[src/rtl/data_mem_arbiter_pkg.sv]
// data_mem_arbiter_pkg: shared state encodings, port IDs and the latched request record.
// Latency: none (definitions only).
// Backpressure: none (definitions only).
package data_mem_arbiter_pkg;

   // Sequencer states: one issue cycle, a busy wait, then a one-cycle completion.
   localparam logic [1:0] ST_IDLE  = 2'd0;
   localparam logic [1:0] ST_ISSUE = 2'd1;
   localparam logic [1:0] ST_WAIT  = 2'd2;
   localparam logic [1:0] ST_DONE  = 2'd3;

   // Requester IDs, also used as the round-robin pointer value.
   localparam logic PORT_CORE = 1'b0;
   localparam logic PORT_DBG  = 1'b1;

   // One data_mem access as presented by a requester.
   typedef struct packed {
      logic        write;
      logic [31:0] addr;
      logic [31:0] wdata;
      logic [2:0]  mask;
   } req_t;

endpackage

[src/rtl/data_mem_arbiter_rr_arbiter2.sv]
// rr_arbiter2: two-way round-robin grant; on a tie the port that did not win last time wins.
// Latency: purely combinational.
// Backpressure: none; the caller decides when the grant is taken.
module rr_arbiter2 (
   input  logic req0,
   input  logic req1,
   input  logic last,
   output logic gnt,
   output logic gnt_id
);

   // Pick the single requester, or alternate away from the previous winner on a tie.
   always_comb begin
      gnt    = req0 | req1;
      gnt_id = 1'b0;
      if (req0 && req1) begin
         gnt_id = ~last;
      end else if (req1) begin
         gnt_id = 1'b1;
      end
   end

endmodule

[src/rtl/data_mem_arbiter.sv]
// data_mem_arbiter: round-robin share of the single data_mem port between core (0) and dbg (1).
// Latency: valid sampled in IDLE at edge N -> done high in cycle N+4 for a one-cycle busy; one access per 5 cycles.
// Backpressure: requester holds valid until its done pulse and is frozen by *_stall; DATA_MEM_ARB_TIMEOUT_EN aborts a stuck WAIT.
module data_mem_arbiter
   import data_mem_arbiter_pkg::*;
#(
`ifdef DATA_MEM_ARB_TIMEOUT_EN
   parameter int   TIMEOUT_CYCLES = 64,
`endif
   parameter logic RESET_PRIO     = 1'b0
) (
   input  logic        clk,
   input  logic        rst_n,
   input  logic        core_valid,
   input  logic        core_write,
   input  logic [31:0] core_addr,
   input  logic [31:0] core_wdata,
   input  logic [2:0]  core_mask,
   output logic [31:0] core_rdata,
   output logic        core_done,
   output logic        core_err,
   output logic        core_stall,
   input  logic        dbg_valid,
   input  logic        dbg_write,
   input  logic [31:0] dbg_addr,
   input  logic [31:0] dbg_wdata,
   input  logic [2:0]  dbg_mask,
   output logic [31:0] dbg_rdata,
   output logic        dbg_done,
   output logic        dbg_err,
   output logic        dbg_stall,
   output logic [31:0] mem_addr,
   output logic [31:0] mem_wdata,
   output logic [2:0]  mem_mask,
   output logic        mem_read,
   output logic        mem_write,
   input  logic [31:0] mem_rdata,
   input  logic        mem_busy
);

   req_t        core_req;
   req_t        dbg_req;
   req_t        sel_req;
   req_t        req_q;
   logic [1:0]  state;
   logic        owner;
   logic        last_gnt;
   logic        gnt;
   logic        gnt_id;
   logic [1:0]  done_q;
   logic [31:0] rdata_q [2];

   assign core_req = '{write: core_write, addr: core_addr, wdata: core_wdata, mask: core_mask};
   assign dbg_req  = '{write: dbg_write,  addr: dbg_addr,  wdata: dbg_wdata,  mask: dbg_mask};
   assign sel_req  = (gnt_id == PORT_DBG) ? dbg_req : core_req;

   rr_arbiter2 u_arb (
      .req0   (core_valid),
      .req1   (dbg_valid),
      .last   (last_gnt),
      .gnt    (gnt),
      .gnt_id (gnt_id)
   );

   // The latched request drives data_mem for the whole access.
   assign mem_addr   = req_q.addr;
   assign mem_wdata  = req_q.wdata;
   assign mem_mask   = req_q.mask;

   assign core_rdata = rdata_q[PORT_CORE];
   assign dbg_rdata  = rdata_q[PORT_DBG];
   assign core_done  = done_q[PORT_CORE];
   assign dbg_done   = done_q[PORT_DBG];
   assign core_stall = core_valid & ~core_done;
   assign dbg_stall  = dbg_valid & ~dbg_done;

`ifdef DATA_MEM_ARB_TIMEOUT_EN
   logic [15:0] wait_cnt;
   logic [1:0]  err_q;

   assign core_err = err_q[PORT_CORE];
   assign dbg_err  = err_q[PORT_DBG];
`else
   assign core_err = 1'b0;
   assign dbg_err  = 1'b0;
`endif

   // Access sequencer: grant and latch in IDLE, strobe in ISSUE, wait out busy, pulse done.
   always_ff @(posedge clk or negedge rst_n) begin
      if (!rst_n) begin
         state      <= ST_IDLE;
         owner      <= PORT_CORE;
         last_gnt   <= ~RESET_PRIO;
         req_q      <= '0;
         mem_read   <= 1'b0;
         mem_write  <= 1'b0;
         done_q     <= '0;
         rdata_q[0] <= '0;
         rdata_q[1] <= '0;
`ifdef DATA_MEM_ARB_TIMEOUT_EN
         err_q      <= '0;
         wait_cnt   <= '0;
`endif
      end else begin
         // Strobes and completion flags are single-cycle unless re-asserted below.
         mem_read  <= 1'b0;
         mem_write <= 1'b0;
         done_q    <= '0;
`ifdef DATA_MEM_ARB_TIMEOUT_EN
         err_q     <= '0;
`endif
         case (state)
            ST_IDLE: begin
               if (gnt) begin
                  owner     <= gnt_id;
                  last_gnt  <= gnt_id;
                  req_q     <= sel_req;
                  mem_read  <= ~sel_req.write;
                  mem_write <= sel_req.write;
                  state     <= ST_ISSUE;
               end
            end
            ST_ISSUE: begin
               state <= ST_WAIT;
`ifdef DATA_MEM_ARB_TIMEOUT_EN
               wait_cnt <= '0;
`endif
            end
            ST_WAIT: begin
               // data_mem raises busy the cycle after issue, so the first WAIT cycle never exits.
               if (!mem_busy) begin
                  if (!req_q.write) begin
                     rdata_q[owner] <= mem_rdata;
                  end
                  done_q[owner] <= 1'b1;
                  state         <= ST_DONE;
               end
`ifdef DATA_MEM_ARB_TIMEOUT_EN
               else if (wait_cnt == 16'(TIMEOUT_CYCLES - 1)) begin
                  done_q[owner] <= 1'b1;
                  err_q[owner]  <= 1'b1;
                  state         <= ST_DONE;
               end else begin
                  wait_cnt <= wait_cnt + 16'd1;
               end
`endif
            end
            ST_DONE: begin
               // Valids are ignored here so the finished requester can drop its valid first.
               state <= ST_IDLE;
            end
            default: state <= ST_IDLE;
         endcase
      end
   end

endmodule
[config.mk]
export PLATFORM = ihp-sg13g2
export DESIGN_NAME = data_mem_arbiter
export DESIGN_NICKNAME = d
export VERILOG_FILES = /design/src/rtl/data_mem_arbiter_pkg.sv /design/src/rtl/data_mem_arbiter_rr_arbiter2.sv /design/src/rtl/data_mem_arbiter.sv
export SDC_FILE = /design/constraint.sdc
export NUM_CORES = 1
export LEC_CHECK = 0
export BUFFER_PORTS_ARGS = -buffer_cell sg13g2_buf_2
export CAP_MARGIN = 20
export CORE_MARGIN = 25
export CORE_UTILIZATION = 40
export CTS_CLUSTER_DIAMETER = 40
export DETAILED_ROUTE_END_ITERATION = 6
export PLACE_DENSITY = 0.69
export SYNTH_ARGS = -nofsm -noshare
export SYNTH_HDL_FRONTEND = slang
export SYNTH_SLANG_ARGS = --single-unit
[constraint.sdc]
create_clock -name clk -period 1.35 [get_ports clk]
set_input_delay 0.0675 -clock clk [delete_from_list [all_inputs] [get_ports clk]]
set_output_delay 0.0675 -clock clk [all_outputs]
set_load 0.05 [all_outputs]
# After elaboration in Yosys (flattened, before gate mapping)
# Index checks and enable logic that the tools add are counted.
# classes
n_div	0
magnitude_cmp	4
n_addsub	0
n_bitwise	10
n_mux	17
multipliers	0
reduce_logical	7
n_eq_ne	5
shift	0
# ops
op	count
68-bit two-way mux	1
64-bit bitwise mux	1
32-bit demux with 1-bit select	1
32-bit two-way mux	1
2-bit two-way mux	4
2-bit one-hot mux with 4 select lines	1
1-bit two-way mux	7
1-bit inverter	6
2-bit equality test, second input constant	2
2-bit inequality test, second input constant	2
2-bit AND reduction	2
1-bit logical AND	3
3-bit AND reduction	1
1-bit AND	2
2-bit by 1-bit equality test with 1-bit output, second input constant	1
2-bit greater-or-equal comparator, second input constant	1
2-bit zero test	1
1-bit by 2-bit less-than comparator with 1-bit output, second input constant	1
2-bit by 1-bit less-than comparator with 1-bit output, second input constant	1
1-bit inverter with 2-bit output	1
1-bit demux with 1-bit select	1
1-bit greater-or-equal comparator, second input constant	1
1-bit OR	1
# totals
reg_bits	140
memories	0
in_bits	173
latch_bits	0
ramBits	0
mem_bits_ro	0

# Logic depth before layout (Yosys ltp)
# Gate-level depths: netlist (run 1).
# logic_depth
word_depth	6
depth_mapped	7

# Cells and area by module
# A second synthesis (run 1) with hierarchy kept.
# hier_totals
cells_unflattened	454
area_unflattened_um2	11512.4
# modules_own_cells
module	n_inst	cells_per_inst	area_each_um2	seq_area_each_um2
data_mem_arbiter	1	451	11488.8	6858.4
rr_arbiter2	1	3	23.6	0.0

# Least setup slack after synthesis (run 1)
# OpenSTA, ideal clock, no wires.
# synth_timing
path_kind	reg2reg
start	register state[0]
end	register rdata_q (netlist bit core_rdata[10])
t_arrival_ns	0.934
period_less_slack_ns	1.057
t_required_ns	1.227
setup_ns	0.123
stages_incl_launch_ff	5
path_slack_ns	0.293
n_path_buf	1
cell_sequence	dfrbpq_1 nand2b_2 nor4_2 buf_8 mux2_1
# synth_via
elab_chain_cells	2
# synth_rtl
element	line_no	rtl
start: declaration	data_mem_arbiter.sv:45	logic [1:0] state;
start signal: assignment	data_mem_arbiter.sv:91	state <= ST_IDLE;
start signal: assignment	data_mem_arbiter.sv:120	state <= ST_ISSUE;
start signal: assignment	data_mem_arbiter.sv:124	state <= ST_WAIT;
2-bit equality test	data_mem_arbiter.sv:112	case (state)
3-bit AND reduction (no source line)	n/a	
end signal: indexed assignment	data_mem_arbiter.sv:133	rdata_q[owner] <= mem_rdata;
end: declaration	data_mem_arbiter.sv:51	logic [31:0] rdata_q [2];
# No other way between the ends.
# A chain may end at the register's enable or synchronous reset.

# Worst setup path after layout (run 1)
# layout_timing
start	register state[0]
end	register rdata_q (netlist bit dbg_rdata[9])
# The elaborated chain is that of the path after synthesis.

==> out/metrics.cfg, run 1 <==
[placement]
gp_congestion = 0.5810
hpwl_um = 28780
placedCellCount = 963
dp_slack_ns = 0.1680
portBuffers = 309

[timing]
fin_crit_sh_pct = 87.92
maxSlewViolCount = 0
rsz0062_at_grt = false
fin_crit_ns = 1.187
drv_fanout = 1
whs_ns = 0.08909
layout_setup_ws_ns = 0.1631
slew_headroom_pct = 90.20
finalHoldViolCount = 0
worstMarginPinSlew_ns = 0.2457
setup-tns-final_ns = 0
finClkSkew_ns = 0.005635
setup_viol = 0
clock.fmax_mhz = 842.5

[die]
start_util_pct = 41.01
io_pins = 312
die_height_um = 223.8
die_w_um = 223.8
std_cell_rows = 45
dieArea_um2 = 50100
taps = 0
core_um2 = 29470

[logic_synthesis]
yosysTopAreaCellShare_pct = 56.74
muxShareOfSynthArea_pct = 9.607
syn_inst = 645
yosys_warnings = 1
synthTopCellsByArea = dfrbpq_1, nand4_1, mux2_1
ys.flop_type = dfrbpq_1
synth_top_cell_by_area = dfrbpq_1
synth_comb_area_leader = simple AND/OR/NAND/NOR gates
ys_types = 24
yosys.area_share.simple_pct = 18.75
synth-compound-area-share_pct = 5.614
synth-xor-area-share_pct = 0.1201
syn_avg_cell_area_um2 = 18.74
netlist_area_um2 = 12090
ys_seq_area_share_pct = 56.74
synth_common_cells = dfrbpq_1, nand4_1, buf_1
synth_seq_cells = 140
synth.most_common_cell = dfrbpq_1

[cts]
postCtsHoldBufs = 171
cts_setup_buffers = 0
cts_tree = done
post_cts_resized = 0
h-tree-depth = 5
clock-sinks = 140
clockBufferDepth = 3
clk_pin_slew_ns = 0.03
cts-root-buf = buf_8
clkLatencyLatePin_ns = 0.36
cts_inserted_buffers = 49

[drt]
wire_per_inst_um = 33.56
routed_wl_um = 40100
via_count = 7389
routed_via_density = 6.183
drt-initial-drc-count = 770
drcViolationCount = 0
antenna_left = 0
dr.pass1.iters = 5

[setup_path]
required_ns = 1.59
path_class = reg2reg
start_kind = flop
arrival_ns = 1.43
crit_path_max_fanout = 8
worst_setup_path_end_kind = flop

[global_route]
grt_usage_pct = 10.40
grt_max_degree = 17
grt_first_pass_wirelength_um = 58980
antenna_found_initial = 0
grt_pass1_vias = 7567
overflow = 0

[finish]
area_growth_pct = 60.76
fin_nets = 1358
instances_no_fill = 1195
diodes = 0
drive_gt1_share_pct = 33.22

[power]
leakage_nw = 836.3
p_per_area_nw_per_um2 = 1157
ir_worst_vdd_mv = 16.56

[outcome]
violations = max-fanout violations
status = finished, violations left

[flow_run]
cap_violations = 0

[worst_hold_path]
min-delay-path-class = in2async

==> path summary, 6_finish.rpt <==
| check | from | endpoint | slack (ns) | depth (start not counted) |
|---|---|---|---|---|
| min in group clk | mem_busy | done_q[1]$_DFF_PN0_ | 0.24 | 3 |
| max in group asynchronous | rst_n | dbg_rdata[22]$_DFFE_PN0P_ | 0.88 | 3 |
| hold / removal | rst_n | core_rdata[14]$_DFFE_PN0P_ | 0.09 | 2 |
| setup / recovery | state[0]$_DFFE_PN0P_ | dbg_rdata[9]$_DFFE_PN0P_ | 0.16 | 4 |
| setup reg to reg | state[0]$_DFFE_PN0P_ | dbg_rdata[9]$_DFFE_PN0P_ | 0.16 | 4 |
| hold reg to reg | state[0]$_DFFE_PN0P_ | state[1]$_DFFE_PN0P_ | 0.30 | 1 |
==> flip-flops by register name, summed over array words and instances, names as in the netlist <==
name        flops
dbg_rdata      32
owner           1
done_q          2
last_gnt        1
mem_read        1
mem_write       1
mem_mask        3
mem_wdata      32
req_q           1
mem_addr       32
core_rdata     32
state           2
==> report_power, final <==
part,switching (mW),internal [mW]
Combinational,5.62,2.80
Sequential,0.688,8.33
Clock,1.49,3.53
==> layer usage <==
layer	share of wire (%)	GRT usage, %	wire [µm]	vias up
Metal5	0.037	0	15	-
Metal4	8.5	1.709	3393	6
Metal3	39	14.25	15510	375
Metal2	53	27.26	21180	3476
Metal1	-	-	-	3532
==> final cells by class <==
class                      instances  area (µm²)
fill                            1315       10040
sequential                       140        6858
timing repair buffer             627        6848
multi-input combinational        361        4121
clock buffer                      49        1504
clock inverter                    12       65.32
inverter                           4       21.77
tie                                2       14.52
==> layout by cell type, fill, tap and decap left out, drive strengths merged, types with 2 or more instances in the layout <==
cell           n
o21ai         71
inv           16
tielo          2
and2           2
dfrbpq       140
nor3           2
nand2b         3
buf          505
nand3         69
nor2           4
mux2          64
dlygate4sd3  171
nand4        134
nand2          4
==> worst max-delay path, stage by stage, from the launching register on <==
cell and delay, ns:
dfrbpq_1 0.19, nand2b_2 0.15, or4_1 0.31, buf_1 0.23
mux2_1 0.18
==> cell families (layout without fill, tap and decap cells) <==
group                  Yosys count  count (layout)
AO/OA/AOI/OAI                   74              74
XOR/XNOR                         1               1
buffers and inverters          143             692
flip-flops                     140             140
multiplexers                    64              64
other                            1               2
AND/OR/NAND/NOR                222             222
==> metrics by stage <==
stage               total power, mW  util (%)  instance area [µm²]
CTS                           22.41     65.93                19430
detailed placement            17.06     51.13                15070
global route                  23.36     65.93                19430
global placement              16.95     51.13                15070
finish                        22.47     65.93                19430
floorplan                     14.43         -                12090
Power figures use the tool's default switching activity.
==> inputs of run 2 (changes only) <==
--- a/config.mk
+++ b/config.mk
@@ -11,6 +11,7 @@
 export CORE_UTILIZATION = 40
 export CTS_CLUSTER_DIAMETER = 40
 export DETAILED_ROUTE_END_ITERATION = 6
+export GPL_TIMING_DRIVEN = 0
 export PLACE_DENSITY = 0.69
 export SYNTH_ARGS = -nofsm -noshare
 export SYNTH_HDL_FRONTEND = slang
==> run 2 against run 1 <==
The run still ends with max-fanout violations unresolved. Fmax shrank 8.2%. Wire length grew 13%. Combinational power is 7.1% higher. Critical path depth up 2. Highest routed layer unchanged.
==> out/metrics.cfg, run 2 (synthesized netlist as in run 1, its figures left out) <==
[die]
start_util_pct = 41.01  ; unchanged
std_cell_rows = 45  ; unchanged
taps = 0  ; unchanged
dieArea_um2 = 50100  ; unchanged
io_pins = 312  ; unchanged
core_um2 = 29470  ; unchanged
die_w_um = 223.8  ; unchanged
die_height_um = 223.8  ; unchanged

[finish]
drive_gt1_share_pct = 31.16  ; was 33.22%
diodes = 0  ; unchanged
fin_nets = 1434  ; was 1358
area_growth_pct = 64.88  ; was 60.76%
layout_common_cells = buf_2, buf_1, dlygate4sd3_1, dfrbpq_1, nand4_1  ; was buf_2, dlygate4sd3_1, dfrbpq_1, nand4_1, buf_1
final_core_utilization_pct = 67.61  ; was 65.93%
instances_no_fill = 1271  ; was 1195
layout_commonest_cell = buf_2  ; unchanged

[cts]
clockBufferDepth = 3  ; unchanged
clkLatencyLatePin_ns = 0.37  ; was 0.36 ns
cts_inserted_buffers = 49  ; unchanged
clk_pin_slew_ns = 0.03  ; about the same
cts_tree = done  ; unchanged
h-tree-depth = 5  ; unchanged
cts-root-buf = buf_8  ; unchanged
clock-sinks = 140  ; unchanged

[placement]
gp_congestion = 0.5788  ; was 0.5810
portBuffers = 307  ; was 309
hpwl_um = 31510  ; was 28780 µm
placedCellCount = 1042  ; was 963

[timing]
setup_viol = 0  ; unchanged
slew_headroom_pct = 89.29  ; was 90.20%
worstMarginPinSlew_ns = 0.2685  ; was 0.2457 ns
fin_crit_sh_pct = 95.78  ; was 87.92%
finClkSkew_ns = 0.009158  ; was 0.005635 ns
finalHoldViolCount = 0  ; unchanged
fin_crit_ns = 1.293  ; was 1.187 ns
maxSlewViolCount = 0  ; unchanged
rsz0062_at_grt = false  ; unchanged
drv_fanout = 1  ; unchanged
clock.fmax_mhz = 773.4  ; was 842.5 MHz
whs_ns = 0.07310  ; was 0.08909 ns

[outcome]
violations = max-fanout violations  ; unchanged
status = finished, violations left  ; unchanged

[global_route]
overflow = 0  ; unchanged
antenna_found_initial = 0  ; unchanged
grt_first_pass_wirelength_um = 65820  ; was 58980 µm
grt_pass1_vias = 8097  ; was 7567
grt_max_degree = 17  ; unchanged
grt_usage_pct = 11.69  ; was 10.40%

[setup_path]
arrival_ns = 1.54  ; was 1.43 ns
start_kind = flop  ; unchanged
crit_chain = nor2_1, buf_1, buf_4, nand2b_1, a21oi_1, dlygate4sd3_1  ; was nand2b_2, or4_1, buf_1, mux2_1
crit_path_max_incr_delay_ns = 0.38  ; was 0.31 ns
cp_top_family = buffers and inverters  ; was simple AND/OR/NAND/NOR gates
path_class = reg2reg  ; unchanged
slowest_stage = dlygate4sd3_1  ; was or4_1
crit_path_max_fanout = 8  ; unchanged
cp_num_buf_inv = 3  ; was 1
worst_setup_path_end_kind = flop  ; unchanged
required_ns = 1.60  ; was 1.59 ns

[drt]
wire_per_inst_um = 35.50  ; was 33.56 µm
dr.pass1.iters = 4  ; was 5
drcViolationCount = 0  ; unchanged
routed_via_density = 6.281  ; was 6.183
drt-initial-drc-count = 674  ; was 770
via_count = 7983  ; was 7389
routed_wl_um = 45120  ; was 40100 µm
antenna_left = 0  ; unchanged

[worst_hold_path]
min-delay-path-class = in2async  ; unchanged

[flow_run]
cap_violations = 0  ; unchanged

[power]
ir_worst_vdd_mv = 18.18  ; was 16.56 mV
leakage_nw = 802.7  ; was 836.3 nW
p_per_area_nw_per_um2 = 1158  ; was 1157 nW/µm²

run 2: changes by cell type in the layout (fill, tap and decap cells not counted):
cell,previous run,this run
buf_1,110,191
buf_2,336,335
buf_4,3,4
buf_8,40,37
dlygate4sd3_1,171,169
nand2b_1,2,1
nand2b_2,1,2
or2_1,1,0
or2_2,0,1
run 2: timing repair:
| action | CTS | global route |
|---|---|---|
| endpoints found under the hold margin | 137 | 0 |
| gates cloned | 0 | 0 |
| pin swaps | 1 | 2 |
| endpoints found under the setup margin | 46 | 73 |
| setup buffers | 1 | 0 |
| hold buffers | 169 | 0 |
| gates resized for setup | 4 | 22 |
run 2: routing by layer:
layer   GRT usage (%)  wire length, µm  vias up  share of wire (%)
Metal1              -                -     3693                  -
Metal2          30.25            23020     3826                 51
Metal5              0                6        -              0.013
Metal3          16.65            18100      458                 40
Metal4          1.494             3994        6                8.9
run 2: metrics by stage:
| stage | cell area [µm²] | worst slack, ns | power (mW) | setup TNS (ns) |
|---|---|---|---|---|
| after floorplan | 12090 | 0.2929 | 14.43 | 0 |
| after global placement | 14880 | -0.7010 | 17.08 | -94.24 |
| after detailed placement | 15530 | -0.1671 | 17.44 | -5.277 |
| after CTS | 19890 | 0.01901 | 22.91 | 0 |
| after global routing | 19930 | 0.0005637 | 23.98 | 0 |
| final | 19930 | 0.05693 | 23.07 | 0 |
run 2: power by group:
group	internal, mW	switching [mW]	total, mW
registers	8.33	0.659	8.99
clock network	3.54	1.52	5.06
logic	3.09	5.94	9.03
total	15.0	8.11	23.1
run 2: path summary, 6_finish.rpt:
path	start	endpoint	slack (ns)	cells after the start
setup / recovery	state[1]$_DFFE_PN0P_	mem_write$_DFF_PN0_	0.06	6
hold / removal	rst_n	owner$_DFFE_PN0P_	0.07	2
setup reg to reg	state[1]$_DFFE_PN0P_	mem_write$_DFF_PN0_	0.06	6
hold reg to reg	state[0]$_DFFE_PN0P_	state[1]$_DFFE_PN0P_	0.29	1
max in group asynchronous	rst_n	mem_wdata[3]$_DFFE_PN0P_	0.51	5
min in group clk	dbg_write	mem_read$_DFF_PN0_	0.08	4
run 2: final cells by class:
class / instances / area, µm²
fillers: 1330 / 9546
clock buffers: 49 / 1504
inverters: 4 / 21.77
plain buffers: 137 / 1067
clock inverters: 12 / 65.32
repair buffers: 566 / 6271
tie cells: 2 / 14.52
multi-input cells: 361 / 4128
flip-flops and latches: 140 / 6858
==> inputs of run 3 (changes only) <==
--- a/config.mk
+++ b/config.mk
@@ -13,6 +13,7 @@
 export DETAILED_ROUTE_END_ITERATION = 6
 export GPL_TIMING_DRIVEN = 0
 export PLACE_DENSITY = 0.69
+export RECOVER_POWER = 50
 export SYNTH_ARGS = -nofsm -noshare
 export SYNTH_HDL_FRONTEND = slang
 export SYNTH_SLANG_ARGS = --single-unit
==> run 3 against run 2 <==
The run still ends with max-fanout violations unresolved. Final cell count stayed put. Power decreased by 1.2%. Setup slack gained 0.0058 ns. Critical path type unchanged. Register-to-register slack is essentially flat. Fmax is 0.45% higher. Cell area shrank 0.79%. Sequential power hardly changed. Critical path depth did not move.
==> out/metrics.cfg, run 3 (synthesized netlist as in run 1, its figures left out) <==
[power]
p_per_area_nw_per_um2 = 1153  ; was 1158 nW/µm²
ir_worst_vdd_mv = 13.70  ; was 18.18 mV
power_mw = 22.79  ; was 23.07 mW
leakage_nw = 799.7  ; was 802.7 nW

[global_route]
grt_usage_pct = 11.69  ; unchanged
antenna_found_initial = 0  ; unchanged
grt_first_pass_wirelength_um = 65820  ; unchanged
grt_max_degree = 17  ; unchanged
overflow = 0  ; unchanged
grt_pass1_vias = 8097  ; unchanged

[drt]
wire_per_inst_um = 35.43  ; was 35.50 µm
via_count = 7955  ; was 7983
metal4_length_um = 3678  ; was 3994 µm
drt-initial-drc-count = 631  ; was 674
routed_wl_um = 45030  ; was 45120 µm
antenna_left = 0  ; unchanged
dr_wl_metal3_um = 18120  ; was 18100 µm
routed_via_density = 6.259  ; was 6.281
drcViolationCount = 0  ; unchanged
dr.pass1.iters = 4  ; unchanged
drt-metal2-wl_um = 23220  ; was 23020 µm

[timing]
fin_crit_sh_pct = 95.35  ; was 95.78%
finalHoldViolCount = 0  ; unchanged
drv_fanout = 1  ; unchanged
maxSlewViolCount = 0  ; unchanged
fin_crit_ns = 1.287  ; was 1.293 ns
clock.fmax_mhz = 776.8  ; was 773.4 MHz
worstMarginPinSlew_ns = 0.2714  ; was 0.2685 ns
rsz0062_at_grt = false  ; unchanged
slew_headroom_pct = 89.18  ; was 89.29%
finClkSkew_ns = 0.01260  ; was 0.009158 ns
setup_viol = 0  ; unchanged

[die]
std_cell_rows = 45  ; unchanged
io_pins = 312  ; unchanged
die_w_um = 223.8  ; unchanged
start_util_pct = 41.01  ; unchanged
taps = 0  ; unchanged
core_um2 = 29470  ; unchanged
die_height_um = 223.8  ; unchanged
dieArea_um2 = 50100  ; unchanged

[cts]
h-tree-depth = 5  ; unchanged
clock-sinks = 140  ; unchanged
cts_inserted_buffers = 49  ; unchanged
clkLatencyLatePin_ns = 0.37  ; about the same
cts_tree = done  ; unchanged
clockBufferDepth = 3  ; unchanged
clk_pin_slew_ns = 0.02  ; was 0.03 ns
cts-root-buf = buf_8  ; unchanged

[outcome]
status = finished, violations left  ; unchanged
violations = max-fanout violations  ; unchanged

[flow_run]
cap_violations = 0  ; unchanged

[placement]
portBuffers = 307  ; unchanged
gp_congestion = 0.5788  ; unchanged
hpwl_um = 31510  ; unchanged
dpl_cell_area_um2 = 15530  ; unchanged
placedCellCount = 1042  ; unchanged

[finish]
instances_no_fill = 1271  ; unchanged
layout_common_cells = buf_1, buf_2, dlygate4sd3_1, dfrbpq_1, nand4_1  ; was buf_2, buf_1, dlygate4sd3_1, dfrbpq_1, nand4_1
drive_gt1_share_pct = 24.31  ; was 31.16%
area_growth_pct = 63.57  ; was 64.88%
layout_commonest_cell = buf_1  ; was buf_2
fin_nets = 1434  ; unchanged
final_core_utilization_pct = 67.08  ; was 67.61%
fill_cells = 1381  ; was 1330
diodes = 0  ; unchanged
finalInstanceArea_um2 = 19770  ; was 19930 µm²

[setup_path]
start_kind = flop  ; unchanged
path_class = reg2reg  ; unchanged
worst_setup_path_end_kind = flop  ; unchanged
crit_path_max_fanout = 8  ; unchanged
arrival_ns = 1.53  ; was 1.54 ns
required_ns = 1.60  ; about the same

[worst_hold_path]
min-delay-path-class = in2reg  ; was in2async

## run 3: cell types whose count changed in the layout (fill, tap and decap cells not counted)
cell	previous run	this run
buf_2	335	248
buf_1	191	278
## run 3: final cells by class
| cell class | count | area, µm² | share of cell area (%) |
|---|---|---|---|
| Sequential cell | 140 | 6858 | 34.69 |
| Timing Repair Buffer | 566 | 6113 | 30.92 |
| Multi-Input combinational cell | 361 | 4128 | 20.88 |
| Clock buffer | 49 | 1504 | 7.608 |
| Buffer | 137 | 1067 | 5.396 |
| Clock inverter | 12 | 65.32 | 0.3304 |
| Inverter | 4 | 21.77 | 0.1101 |
| Tie cell | 2 | 14.52 | 0.07341 |
## run 3: final timing paths
| check | start | slack, ns | end | cells after the start |
|---|---|---|---|---|
| min in group asynchronous | rst_n | 0.14 | owner$_DFFE_PN0P_ | 2 |
| worst max-delay path | state[1]$_DFFE_PN0P_ | 0.06 | mem_write$_DFF_PN0_ | 6 |
| worst min register to register | state[0]$_DFFE_PN0P_ | 0.29 | state[1]$_DFFE_PN0P_ | 1 |
| max in group asynchronous | rst_n | 0.45 | mem_wdata[3]$_DFFE_PN0P_ | 5 |
| worst min-delay path | dbg_write | 0.08 | mem_read$_DFF_PN0_ | 4 |
| worst max register to register | state[1]$_DFFE_PN0P_ | 0.06 | mem_write$_DFF_PN0_ | 6 |
## run 3: timing repair
item                                    in CTS  in global routing
hold endpoints to repair                   137                  0
pin swaps                                    1                  2
hold buffers                               169                  0
resized for setup                            4                 22
setup buffers                                1                  0
endpoints found under the setup margin      46                 73
## run 3: through the flow
| stage | TNS [ns] | worst slack (ns) | hold WS, ns |
|---|---|---|---|
| 5_1_grt | 0 | 0.0005637 | 0.07898 |
| 3_5_place_dp | -5.277 | -0.1671 | 0.2371 |
| 3_3_place_gp | -94.24 | -0.7010 | 0.2366 |
| 2_1_floorplan | 0 | 0.2929 | 0.1262 |
| 6_report | 0 | 0.06275 | 0.07748 |
| 4_1_cts | 0 | 0.01901 | 0.06702 |
## run 3: layer usage
layer / up-vias / global-route usage [%] / share of wire (%)
Metal5: - / 0 / 0.020
Metal4: 4 / 1.494 / 8.2
Metal3: 447 / 16.65 / 40
Metal2: 3812 / 30.25 / 52
Metal1: 3692 / - / -
## run 3: where the power goes
group          internal (mW)  switching [mW]  total [mW]
combinational           2.83            5.93        8.76
sequential              8.33           0.640        8.97
clock                   3.54            1.52        5.06
## run 3: critical path, stage by stage (launching register included)
cell           delay (ns)
dfrbpq_1             0.21
nor2_1               0.09
buf_1                0.13
buf_4                0.15
nand2b_1             0.11
a21oi_1              0.09
dlygate4sd3_1        0.38
